===== src/rtl/tt_um_array_divider_hhrb98.sv =====
// Sequential 8-bit / 4-bit unsigned restoring divider, one quotient bit per clock.
// Packs {remainder, quotient} into uo_out and flags divide-by-zero / quotient overflow.
`timescale 1ns/1ps
module tt_um_array_divider_hhrb98 (
  input  logic       clk,
  input  logic       rst_n,
  input  logic       ena,
  input  logic [7:0] ui_in,
  input  logic [7:0] uio_in,
  output logic [7:0] uo_out,
  output logic [7:0] uio_out,
  output logic [7:0] uio_oe
);

  typedef enum logic [1:0] {S_IDLE, S_RUN, S_DONE} state_t;

  state_t      state, state_nxt;
  logic        start_q;
  logic [1:0]  cnt, cnt_nxt;
  logic [3:0]  d_reg, d_nxt;
  logic [4:0]  p, p_nxt;
  logic [3:0]  qr, qr_nxt;
  logic [7:0]  res, res_nxt;
  logic        busy, busy_nxt;
  logic        done, done_nxt;
  logic        err, err_nxt;

  logic        launch;
  logic [4:0]  s, t;
  logic        ge;
  logic [4:0]  step_p;
  logic [3:0]  step_q;
  logic        unused_bits;

  // P < D always holds, so P[4] is structurally zero and never feeds the shift.
  assign unused_bits = &{uio_in[7:5], p[4]};

  assign launch = ena & uio_in[4] & ~start_q & (state != S_RUN);
  assign s      = {p[3:0], qr[3]};
  assign t      = s - {1'b0, d_reg};
  assign ge     = (s >= {1'b0, d_reg});
  assign step_p = ge ? t : s;
  assign step_q = {qr[2:0], ge};

  always_comb begin
    state_nxt = state;
    cnt_nxt   = cnt;
    d_nxt     = d_reg;
    p_nxt     = p;
    qr_nxt    = qr;
    res_nxt   = res;
    busy_nxt  = busy;
    done_nxt  = done;
    err_nxt   = err;
    case (state)
      S_IDLE, S_DONE: begin
        if (launch) begin
          if ((uio_in[3:0] == 4'd0) || (ui_in[7:4] >= uio_in[3:0])) begin
            state_nxt = S_DONE;
            res_nxt   = '1;
            err_nxt   = 1'b1;
            done_nxt  = 1'b1;
            busy_nxt  = 1'b0;
          end else begin
            state_nxt = S_RUN;
            d_nxt     = uio_in[3:0];
            p_nxt     = {1'b0, ui_in[7:4]};
            qr_nxt    = ui_in[3:0];
            cnt_nxt   = '0;
            err_nxt   = 1'b0;
            done_nxt  = 1'b0;
            busy_nxt  = 1'b1;
          end
        end
      end
      S_RUN: begin
        p_nxt   = step_p;
        qr_nxt  = step_q;
        cnt_nxt = cnt + 2'd1;
        if (cnt == 2'd3) begin
          state_nxt = S_DONE;
          res_nxt   = {step_p[3:0], step_q};
          done_nxt  = 1'b1;
          busy_nxt  = 1'b0;
        end
      end
      default: state_nxt = S_IDLE;
    endcase
  end

  always_ff @(posedge clk or negedge rst_n) begin
    if (!rst_n) begin
      state   <= S_IDLE;
      start_q <= 1'b0;
      cnt     <= '0;
      d_reg   <= '0;
      p       <= '0;
      qr      <= '0;
      res     <= '0;
      busy    <= 1'b0;
      done    <= 1'b0;
      err     <= 1'b0;
    end else begin
      state   <= state_nxt;
      start_q <= uio_in[4];
      cnt     <= cnt_nxt;
      d_reg   <= d_nxt;
      p       <= p_nxt;
      qr      <= qr_nxt;
      res     <= res_nxt;
      busy    <= busy_nxt;
      done    <= done_nxt;
      err     <= err_nxt;
    end
  end

  assign uo_out  = res;
  assign uio_out = {err, done, busy, 5'b0_0000};
  assign uio_oe  = 8'b1110_0000;

endmodule


===== config.mk =====
export PLATFORM = asap7
export DESIGN_NAME = tt_um_array_divider_hhrb98
export DESIGN_NICKNAME = d
export VERILOG_FILES = /design/src/rtl/tt_um_array_divider_hhrb98.sv
export SDC_FILE = /design/constraint.sdc
export NUM_CORES = 1
export LEC_CHECK = 0
export ABC_CLOCK_PERIOD_IN_PS = 264
export BUFFER_PORTS_ARGS = -buffer_cell BUFx3_ASAP7_75t_R
export CAP_MARGIN = 20
export CORE_MARGIN = 1.2
export CORE_UTILIZATION = 48
export CORNER = TC
export CTS_CLUSTER_SIZE = 16
export DETAILED_ROUTE_END_ITERATION = 8
export PLACE_DENSITY = 0.75
export REMOVE_ABC_BUFFERS = 1
export SETUP_SLACK_MARGIN = 50.0
export SLEW_MARGIN = 20
export SYNTH_ARGS = -nofsm -noshare
export SYNTH_HDL_FRONTEND = slang
export SYNTH_SLANG_ARGS = --single-unit

===== constraint.sdc =====
# times in ps, capacitances in fF
create_clock -name clk -period 264 [get_ports clk]
set_clock_uncertainty 20 [all_clocks]
set_input_delay 13.2 -clock clk [delete_from_list [all_inputs] [get_ports clk]]
set_output_delay 13.2 -clock clk [all_outputs]
set_load 3 [all_outputs]

# Word level (Yosys, flattened, before mapping)

Index checks and enable logic that the tools add are counted.

Add/sub/neg operators: 2
Multiply operators: 0
Div/mod/pow operators: 0
Magnitude comparators: 2
Eq/ne operators: 8
Shifts and indexed selects: 0
Muxes and demuxes: 26
Bitwise operators: 5
Reduce and logical (&&, ||, !) cells: 11

Operators by type and width:

| kind                                           | number |
|---|---|
| 2-to-1 mux 8 bit                               | 3 |
| 2-to-1 mux 4 bit                               | 5 |
| one-hot mux 4 bit (2 select lines)             | 2 |
| one-hot mux 8 bit (2 select lines)             | 1 |
| 2-to-1 mux 2 bit                               | 5 |
| AND reduction 3 bit                            | 3 |
| != test 2 bit (second input constant)          | 4 |
| one-hot mux 2 bit (2 select lines)             | 2 |
| 2-to-1 mux 1 bit                               | 6 |
| >= comparator 5 x 4 -> 1 bit                   | 1 |
| == test 2 bit (second input constant)          | 2 |
| >= comparator 4 bit                            | 1 |
| zero test 4 bit                                | 1 |
| one-hot mux 1 bit (2 select lines)             | 2 |
| AND reduction 2 bit                            | 2 |
| AND reduction 4 bit                            | 1 |
| subtractor 4 bit                               | 1 |
| AND 1 bit                                      | 3 |
| adder 2 x 1 -> 2 bit (second input constant)   | 1 |
| == test 2 x 1 -> 1 bit (second input constant) | 1 |
| zero test 2 bit                                | 1 |
| != test 2 x 1 -> 1 bit (second input constant) | 1 |
| NOT 1 bit                                      | 2 |
| nonzero test 2 bit                             | 1 |
| 2 further kinds                                | 2 |

Register bits after elaboration: 28
Bits in latches: 0
RAM bits: 0
Bits in read-only memories: 0
Output and inout bits: 24
Memories kept: 0

# Longest topological paths before layout

Gate-level depths: netlist (run 1).

Depth after elaboration: 5
Gate-level depth with buffers: 8
Depth with buffers taken out: 7

# Least setup slack after synthesis (run 1)

OpenSTA, ideal clock, no wires.

Kind: register to register
Start: reg state[1]
End: reg res[7] (netlist: uo_out[7])
Library setup time: 19.0 ps
Arrival time: 239.0 ps
Required time: 225.0 ps
Setup slack: -14.0 ps
Cell stages (with the launch flop): 8
Clock period less this slack: 278.0 ps
Path through: DFFASRHQNx1 > INVx1 > OR3x1 > BUFx2 > OAI21x1 > AO31x2 > BUFx6f > OA31x2

Word-level cells in the longest chain between the ends: 4
Elaborated cells between the ends (all ways): 12
Those cells by class: eq/ne (6); mux (1); bitwise (1); reduce/logical (4)

Ends and longest elaborated chain:

| what                                                                        | RTL line | RTL |
|---|---|---|
| from (decl)                                                                 | 17       | `state_t state, state_nxt;` |
| from (signal assigned)                                                      | 104      | `state <= state_nxt;` |
| == test 2 bit, or another cell as far along                                 | 55       | `case (state)` |
| OR reduction 2 bit / AND 1 bit (equally long branches)                      | 55, 38   |  |
| != test 2 bit (no source line) / nonzero test 2 bit (equally long branches) | -        |  |
| AND reduction 4 bit (no source line)                                        | -        |  |
| to (signal assigned)                                                        | 110      | `res <= res_nxt;` |
| to (decl)                                                                   | 23       | `logic [7:0] res, res_nxt;` |

Several ways; a longest one is shown, not always the timed one.
A chain may end at the register's enable or synchronous reset.

# Worst setup path in the final report (run 1)

Start: reg d_reg[0]
End: reg p[2]

Word-level cells in the longest chain between the ends: 3
Elaborated cells between the ends (all ways): 4
Those cells by class: add/sub (1); order compare (1); mux (2)

Ends and longest elaborated chain:

| what                                                                    | RTL line | RTL |
|---|---|---|
| from (decl)                                                             | 20       | `logic [3:0] d_reg, d_nxt;` |
| from (signal assigned)                                                  | 107      | `d_reg <= d_nxt;` |
| subtractor 4 bit / >= comparator 5 x 4 -> 1 bit (equally long branches) | 40, 41   |  |
| 2-to-1 mux 4 bit *                                                      | 42       | `assign step_p = ge ? t : s;` |
| one-hot mux 4 bit (2 select lines) *                                    | 55       |  |
| to (signal assigned)                                                    | 108      | `p <= p_nxt;` |
| to (decl)                                                               | 21       | `logic [4:0] p, p_nxt;` |

Mark *: on every way between the ends. The rest lies on a longest branch, timed or not.

==> flow_metrics.py, run 1 <==
metrics = {
    "pwr": {
        "finalPower_mw": 0.768,
        "leakagePower_nw": 29.3,
        "power.density_nw_per_um2": 20800,
        "peakVddDrop_uv": 5060,
    },
    "critical_path": {
        "crit_arrival_ps": 300,
        "r2r_start": "d_reg[0]",
        "crit_start": "d_reg[0]",
        "cp_max_fo": 3,
        "endpoint_kind": "flop",
        "worstPathRequired_ps": 286,
        "crit_type": "flop to flop",
        "start_kind": "flop",
        "rrSetupSlack_ps": -14,
    },
    "route": {
        "wl_per_cell_um": 1.47,
        "wl_m2_um": 203,
        "wl_um": 528,
        "drc": 0,
        "drt_iter0_markers": 46,
        "ant_nets": 0,
        "wl_m3_um": 253,
        "avgViaCountPerCell": 5.62,
        "firstDrtPassIters": 3,
        "wl_m4_um": 57,
        "vias": 2022,
    },
    "die": {
        "pin_count": 43,
        "initial_core_util_pct": 50.6,
        "core-area_um2": 50.8,
        "die_x_um": 9.72,
        "dieArea_um2": 94.4,
        "rows": 26,
        "die_h_um": 9.72,
    },
    "placed_design": {
        "place_ws_ps": -7.73,
        "place_inst": 305,
        "gp_congestion": 0.539,
        "dp_hpwl_um": 367,
        "portBuffers": 26,
    },
    "layout": {
        "fillers": 245,
        "layout_commonest_cell": "BUFx3",
        "most-common-layout-cells": "BUFx3 (49), BUFx2 (42), TIEHIx1 (31)",
        "syn2layout_area_growth_pct": 43.6,
        "drive_gt1_share_pct": 48.4,
        "register_area_um2": 10.6,
        "stdcell_count": 360,
        "largest_reg_flops": 8,
        "diodes": 0,
        "nets": 329,
        "multi_input_area_um2": 12.6,
    },
    "synthesis": {
        "ys_seq_elements": 28,
        "ys_seq_area_share_pct": 41.3,
        "ys_warn_count": 1,
        "avgSynthCellArea_um2": 0.138,
        "synth_async_sr_flop_share_pct": 100,
        "yosys_most_used_dff": "DFFASRHQNx1",
        "synth_cells": 186,
        "ys_types": 34,
        "syn-cell-area_um2": 25.7,
    },
    "sta": {
        "relSlewSlack_pct": 60.5,
        "fin_crit_ps": 278,
        "fin_ws_ps": -14.2,
        "maxClockFrequency_ghz": 3.59,
        "hold_violations": 0,
        "rsz0062_at_grt": "true",
        "min_period_over_period_pct": 105,
        "finalSetupViolCount": 7,
        "worst_pin_slew_ps": 126,
        "maxSlewViolCount": 0,
    },
    "cts": {
        "htreeDepth": 1,
        "cts_inserted_buffers": 3,
        "clockBufferDepth": 2,
        "path_clk_slew_ps": 52,
        "cts_root_buffer": "BUFx2",
        "clock_latency_ps": 54,
        "clock_sinks": 28,
        "cts_tree": "done",
    },
    "global_route": {
        "grt_pass1_vias": 1948,
        "grt_pass1_wl_um": 899,
        "grt_use_total_pct": 7.11,
        "grt_max_degree": 29,
        "overflow": 0,
    },
    "status": {
        "outcome": "finished, violations left",
        "violations": "setup timing",
    },
    "hold_path": {
        "hold_start": "ui_in[0]",
        "min_path_type": "input port to flop",
    },
    "flow_run": {
        "cap_violations": 0,
    },
}
logic make-up (layout without fill, tap and decap cells):
kind of cell	after synthesis	count (layout)	synth area share [%]
simple gates	50	50	18.3
buf+inv	50	132	11.5
compound gates	48	49	23.4
flops	28	28	41.3
xor+xnor	6	6	3.75
fa+ha+maj	2	2	1.31
other cells	2	41	0.341
power breakdown:
part	switching (mW)	internal (mW)	leakage, nW	total [mW]
registers	0.0412	0.199	5.06	0.240
logic	0.223	0.252	24.0	0.475
clock network	0.0395	0.0135	0.281	0.0530
total	0.303	0.464	29.3	0.768
synthesized netlist by cell type, drive strengths merged, types with 2 or more instances:
cell | count | area share (%)
AOI221 | 3 | 2.4
OAI21 | 3 | 1.4
OR3 | 4 | 1.4
AO221 | 2 | 1.2
DFFASRHQN | 28 | 41
INV | 29 | 4.9
NAND2 | 13 | 4.4
AND4 | 2 | 0.79
OA21 | 7 | 2.8
NOR2 | 9 | 3.1
OA211 | 2 | 0.91
XOR2 | 4 | 2.5
AO21 | 15 | 5.1
AO31 | 4 | 3.6
AND3 | 10 | 3.5
AND2 | 10 | 3.6
AO32 | 3 | 1.4
BUF | 21 | 6.6
XNOR2 | 2 | 1.2
AOI21 | 6 | 2.7
timing repair:
item / in CTS / in global routing
endpoints found under the hold margin: 42 / 0
setup buffers: 8 / 3
pin swaps: 17 / 11
gates resized for setup: 19 / 4
endpoints found under the setup margin: 27 / 27
cloned: 1 / 0
hold buffers: 39 / 0
worst max-delay path, cell delays in order, from the launching register on:
cell	delay, ps
DFFASRHQNx1	75
INVx2	17
NAND2x1	15
FAx1	25
XOR2x2	32
AO21x1	23
XNOR2x2	29
AO221x2	30
metrics by stage:
step	utilization, %	TNS, ps	hold slack, ps	area, um2
floorplan	-	-82.1	-28.0	25.7
global placement	62.3	-18.9	-1.64	31.6
detailed placement	62.3	-27.5	-1.43	31.6
CTS	71.8	-35.9	1.47	36.5
global route	72.6	-125	0.722	36.9
finish	72.6	-61.9	1.45	36.9
per-layer routing:
layer / part of all wire, % / vias up / track usage (%)
M6: 0 / 0 / 0
M1: - / 803 / -
M2: 38 / 1080 / 16.9
M7: 0 / - / 0
M4: 11 / 19 / 1.84
M5: 2.7 / 0 / 1.65
M3: 48 / 120 / 14.1
worst paths after layout:
kind | to | cells after the start
min reg2reg | done | 1
max reg2reg | p[2] | 7
min | qr[0] | 6
max in group asynchronous | uo_out[5] | 5
min in group asynchronous | state[0] | 5
max | p[2] | 7
final cells by class:
cell class,instances,area share (%)
Clock buffer,3,0.593
Sequential cell,28,28.8
Tap cell,52,4.11
Tie cell,41,4.86
Timing Repair Buffer,99,23.7
Inverter,29,3.56
Multi-Input combinational cell,107,34.2
Clock inverter,1,0.198
(Power assumes the default switching activity.)
==> run 2: changes to the inputs <==
--- a/config.mk
+++ b/config.mk
@@ -9,11 +9,10 @@
 export BUFFER_PORTS_ARGS = -buffer_cell BUFx3_ASAP7_75t_R
 export CAP_MARGIN = 20
 export CORE_MARGIN = 1.2
-export CORE_UTILIZATION = 48
+export CORE_UTILIZATION = 36
 export CORNER = TC
 export CTS_CLUSTER_SIZE = 16
 export DETAILED_ROUTE_END_ITERATION = 8
-export PLACE_DENSITY = 0.75
 export REMOVE_ABC_BUFFERS = 1
 export SETUP_SLACK_MARGIN = 50.0
 export SLEW_MARGIN = 20
==> run 2 against run 1 <==
  * The flow still finishes with violations (setup timing)
  * Sequential share of layout area is 0.71 points lower
  * First-iteration DRC count stayed put
  * Utilization fell by 17 points
  * Sequential cell count did not move
  * Non-clock buffer count is 7 higher
  * Sequential power about the same
  * Critical path type unchanged
==> flow_metrics.py, run 2 (synthesis gave the netlist of run 1 again) <==
metrics = {
    "layout": {
        "nets": 336,
        "syn2layout_area_growth_pct": 47.2,
        "diodes": 0,
        "drive_gt1_share_pct": 49.8,
        "final_core_util_pct": 55.8,
        "most-common-layout-cells": "BUFx3 (56), BUFx2 (43), TIEHIx1 (31)",
        "register_area_um2": 10.6,
        "fillers": 373,
        "largest_reg_flops": 8,
        "multi_input_area_um2": 12.8,
        "stdcell_count": 375,
        "layout_commonest_cell": "BUFx3",
    },
    "critical_path": {
        "rrSetupSlack_ps": -13,
        "endpoint_kind": "flop",
        "rr_worst_depth": 6,
        "crit_chain": "NAND2x1 > FAx1 > XOR2x2 > AO21x1 > XNOR2x2 > AO221x2",
        "crit_slowest_cell": "DFFASRHQNx1",
        "start_kind": "flop",
        "r2r_end": "p[2]",
        "crit_arrival_ps": 295,
        "r2r_start": "qr[3]",
        "worstPathRequired_ps": 281,
        "crit_type": "flop to flop",
        "cp_max_fo": 4,
        "slowest_delay_ps": 82,
    },
    "placed_design": {
        "portBuffers": 26,
        "place_ws_ps": -13.6,
        "place_inst": 317,
        "gp_congestion": 0.518,
        "dp_hpwl_um": 382,
    },
    "route": {
        "ant_nets": 0,
        "avgViaCountPerCell": 5.37,
        "wl_um": 537,
        "drt_iter0_markers": 46,
        "wl_per_cell_um": 1.43,
        "vias": 2013,
        "firstDrtPassIters": 3,
        "drc": 0,
    },
    "sta": {
        "fin_crit_ps": 277,
        "relSlewSlack_pct": 61.1,
        "finalSetupViolCount": 7,
        "worst_pin_slew_ps": 124,
        "min_period_over_period_pct": 105,
        "fin_ws_ps": -13.5,
        "rsz0062_at_grt": "true",
        "hold_violations": 0,
        "maxSlewViolCount": 0,
        "maxClockFrequency_ghz": 3.60,
        "hold_ws_ps": 3.02,
    },
    "cts": {
        "clock_sinks": 28,
        "clock_latency_ps": 54,
        "cts_inserted_buffers": 3,
        "path_clk_slew_ps": 51,
        "clockBufferDepth": 2,
        "cts_tree": "done",
        "htreeDepth": 1,
        "cts_root_buffer": "BUFx2",
    },
    "die": {
        "die_x_um": 10.8,
        "dieArea_um2": 118,
        "core-area_um2": 67.8,
        "initial_core_util_pct": 37.9,
        "rows": 30,
        "pin_count": 43,
        "die_h_um": 10.8,
    },
    "pwr": {
        "power.density_nw_per_um2": 20700,
        "finalPower_mw": 0.782,
        "leakagePower_nw": 30.1,
        "peakVddDrop_uv": 4530,
    },
    "global_route": {
        "grt_use_total_pct": 5.68,
        "overflow": 0,
        "grt_max_degree": 29,
        "grt_pass1_wl_um": 884,
        "grt_pass1_vias": 1879,
    },
    "status": {
        "outcome": "finished, violations left",
        "violations": "setup timing",
    },
    "hold_path": {
        "hold_path_depth": 6,
        "min_path_type": "input port to flop",
        "hold_start": "ui_in[2]",
        "whs_endpoint": "qr[2]",
    },
    "flow_run": {
        "cap_violations": 0,
    },
}
run 2: routing by layer:
layer / vias up / track usage [%] / wire (um)
M1: 817 / - / -
M5: 0 / 1.93 / 16
M2: 1090 / 13.9 / 236
M3: 90 / 10.6 / 248
M6: 0 / 0 / 0
M4: 16 / 1.20 / 36
M7: - / 0 / 0
run 2: cell type report:
class | count | area share (%)
Clock inverter | 1 | 0.193
Inverter | 29 | 3.47
Multi-Input combinational cell | 107 | 33.8
Sequential cell | 28 | 28.1
Timing Repair Buffer | 106 | 24.5
Tap cell | 60 | 4.63
Tie cell | 41 | 4.74
Clock buffer | 3 | 0.578
run 2: where the power goes:
part	internal [mW]	switching (mW)	total [mW]
logic	0.264	0.224	0.488
registers	0.199	0.0423	0.241
clock network	0.0135	0.0392	0.0528
run 2: worst max-delay path by stage:
| stage | start | endpoint | slack, ps | depth (start not counted) |
|---|---|---|---|---|
| after floorplan | qr[3] | p[2] | -25 | 6 |
| after global placement | d_reg[0] | uo_out[7] | -11 | 7 |
| after detailed placement | d_reg[0] | uo_out[7] | -14 | 7 |
| after CTS | qr[3] | p[2] | -13 | 6 |
| after global routing | qr[3] | p[2] | -20 | 6 |
| final | qr[3] | p[2] | -13 | 6 |
run 2: worst max-delay path: cells and delay by family, from the launching register on:
family                   cells  cell delay, ps
AND/OR/NAND/NOR              1              23
AO/OA/AOI/OAI                2              53
XOR/XNOR                     2              60
adder cells (fa/ha/maj)      1              23
flip-flops                   1              82
run 2: metrics by stage:
step           instance area, um2  setup TNS [ps]
2_1_floorplan                25.7           -82.1
3_3_place_gp                 32.3           -41.7
3_5_place_dp                 32.3           -58.0
4_1_cts                      37.7           -50.0
5_1_grt                      37.8            -120
6_report                     37.8           -52.9
run 2: what timing repair did:
action | CTS | global route
setup buffers | 12 | 1
endpoints found under the hold margin | 42 | 0
cloned | 1 | 0
hold buffers | 40 | 0
pin swaps | 18 | 7
resized for setup | 19 | 1
endpoints found under the setup margin | 27 | 27
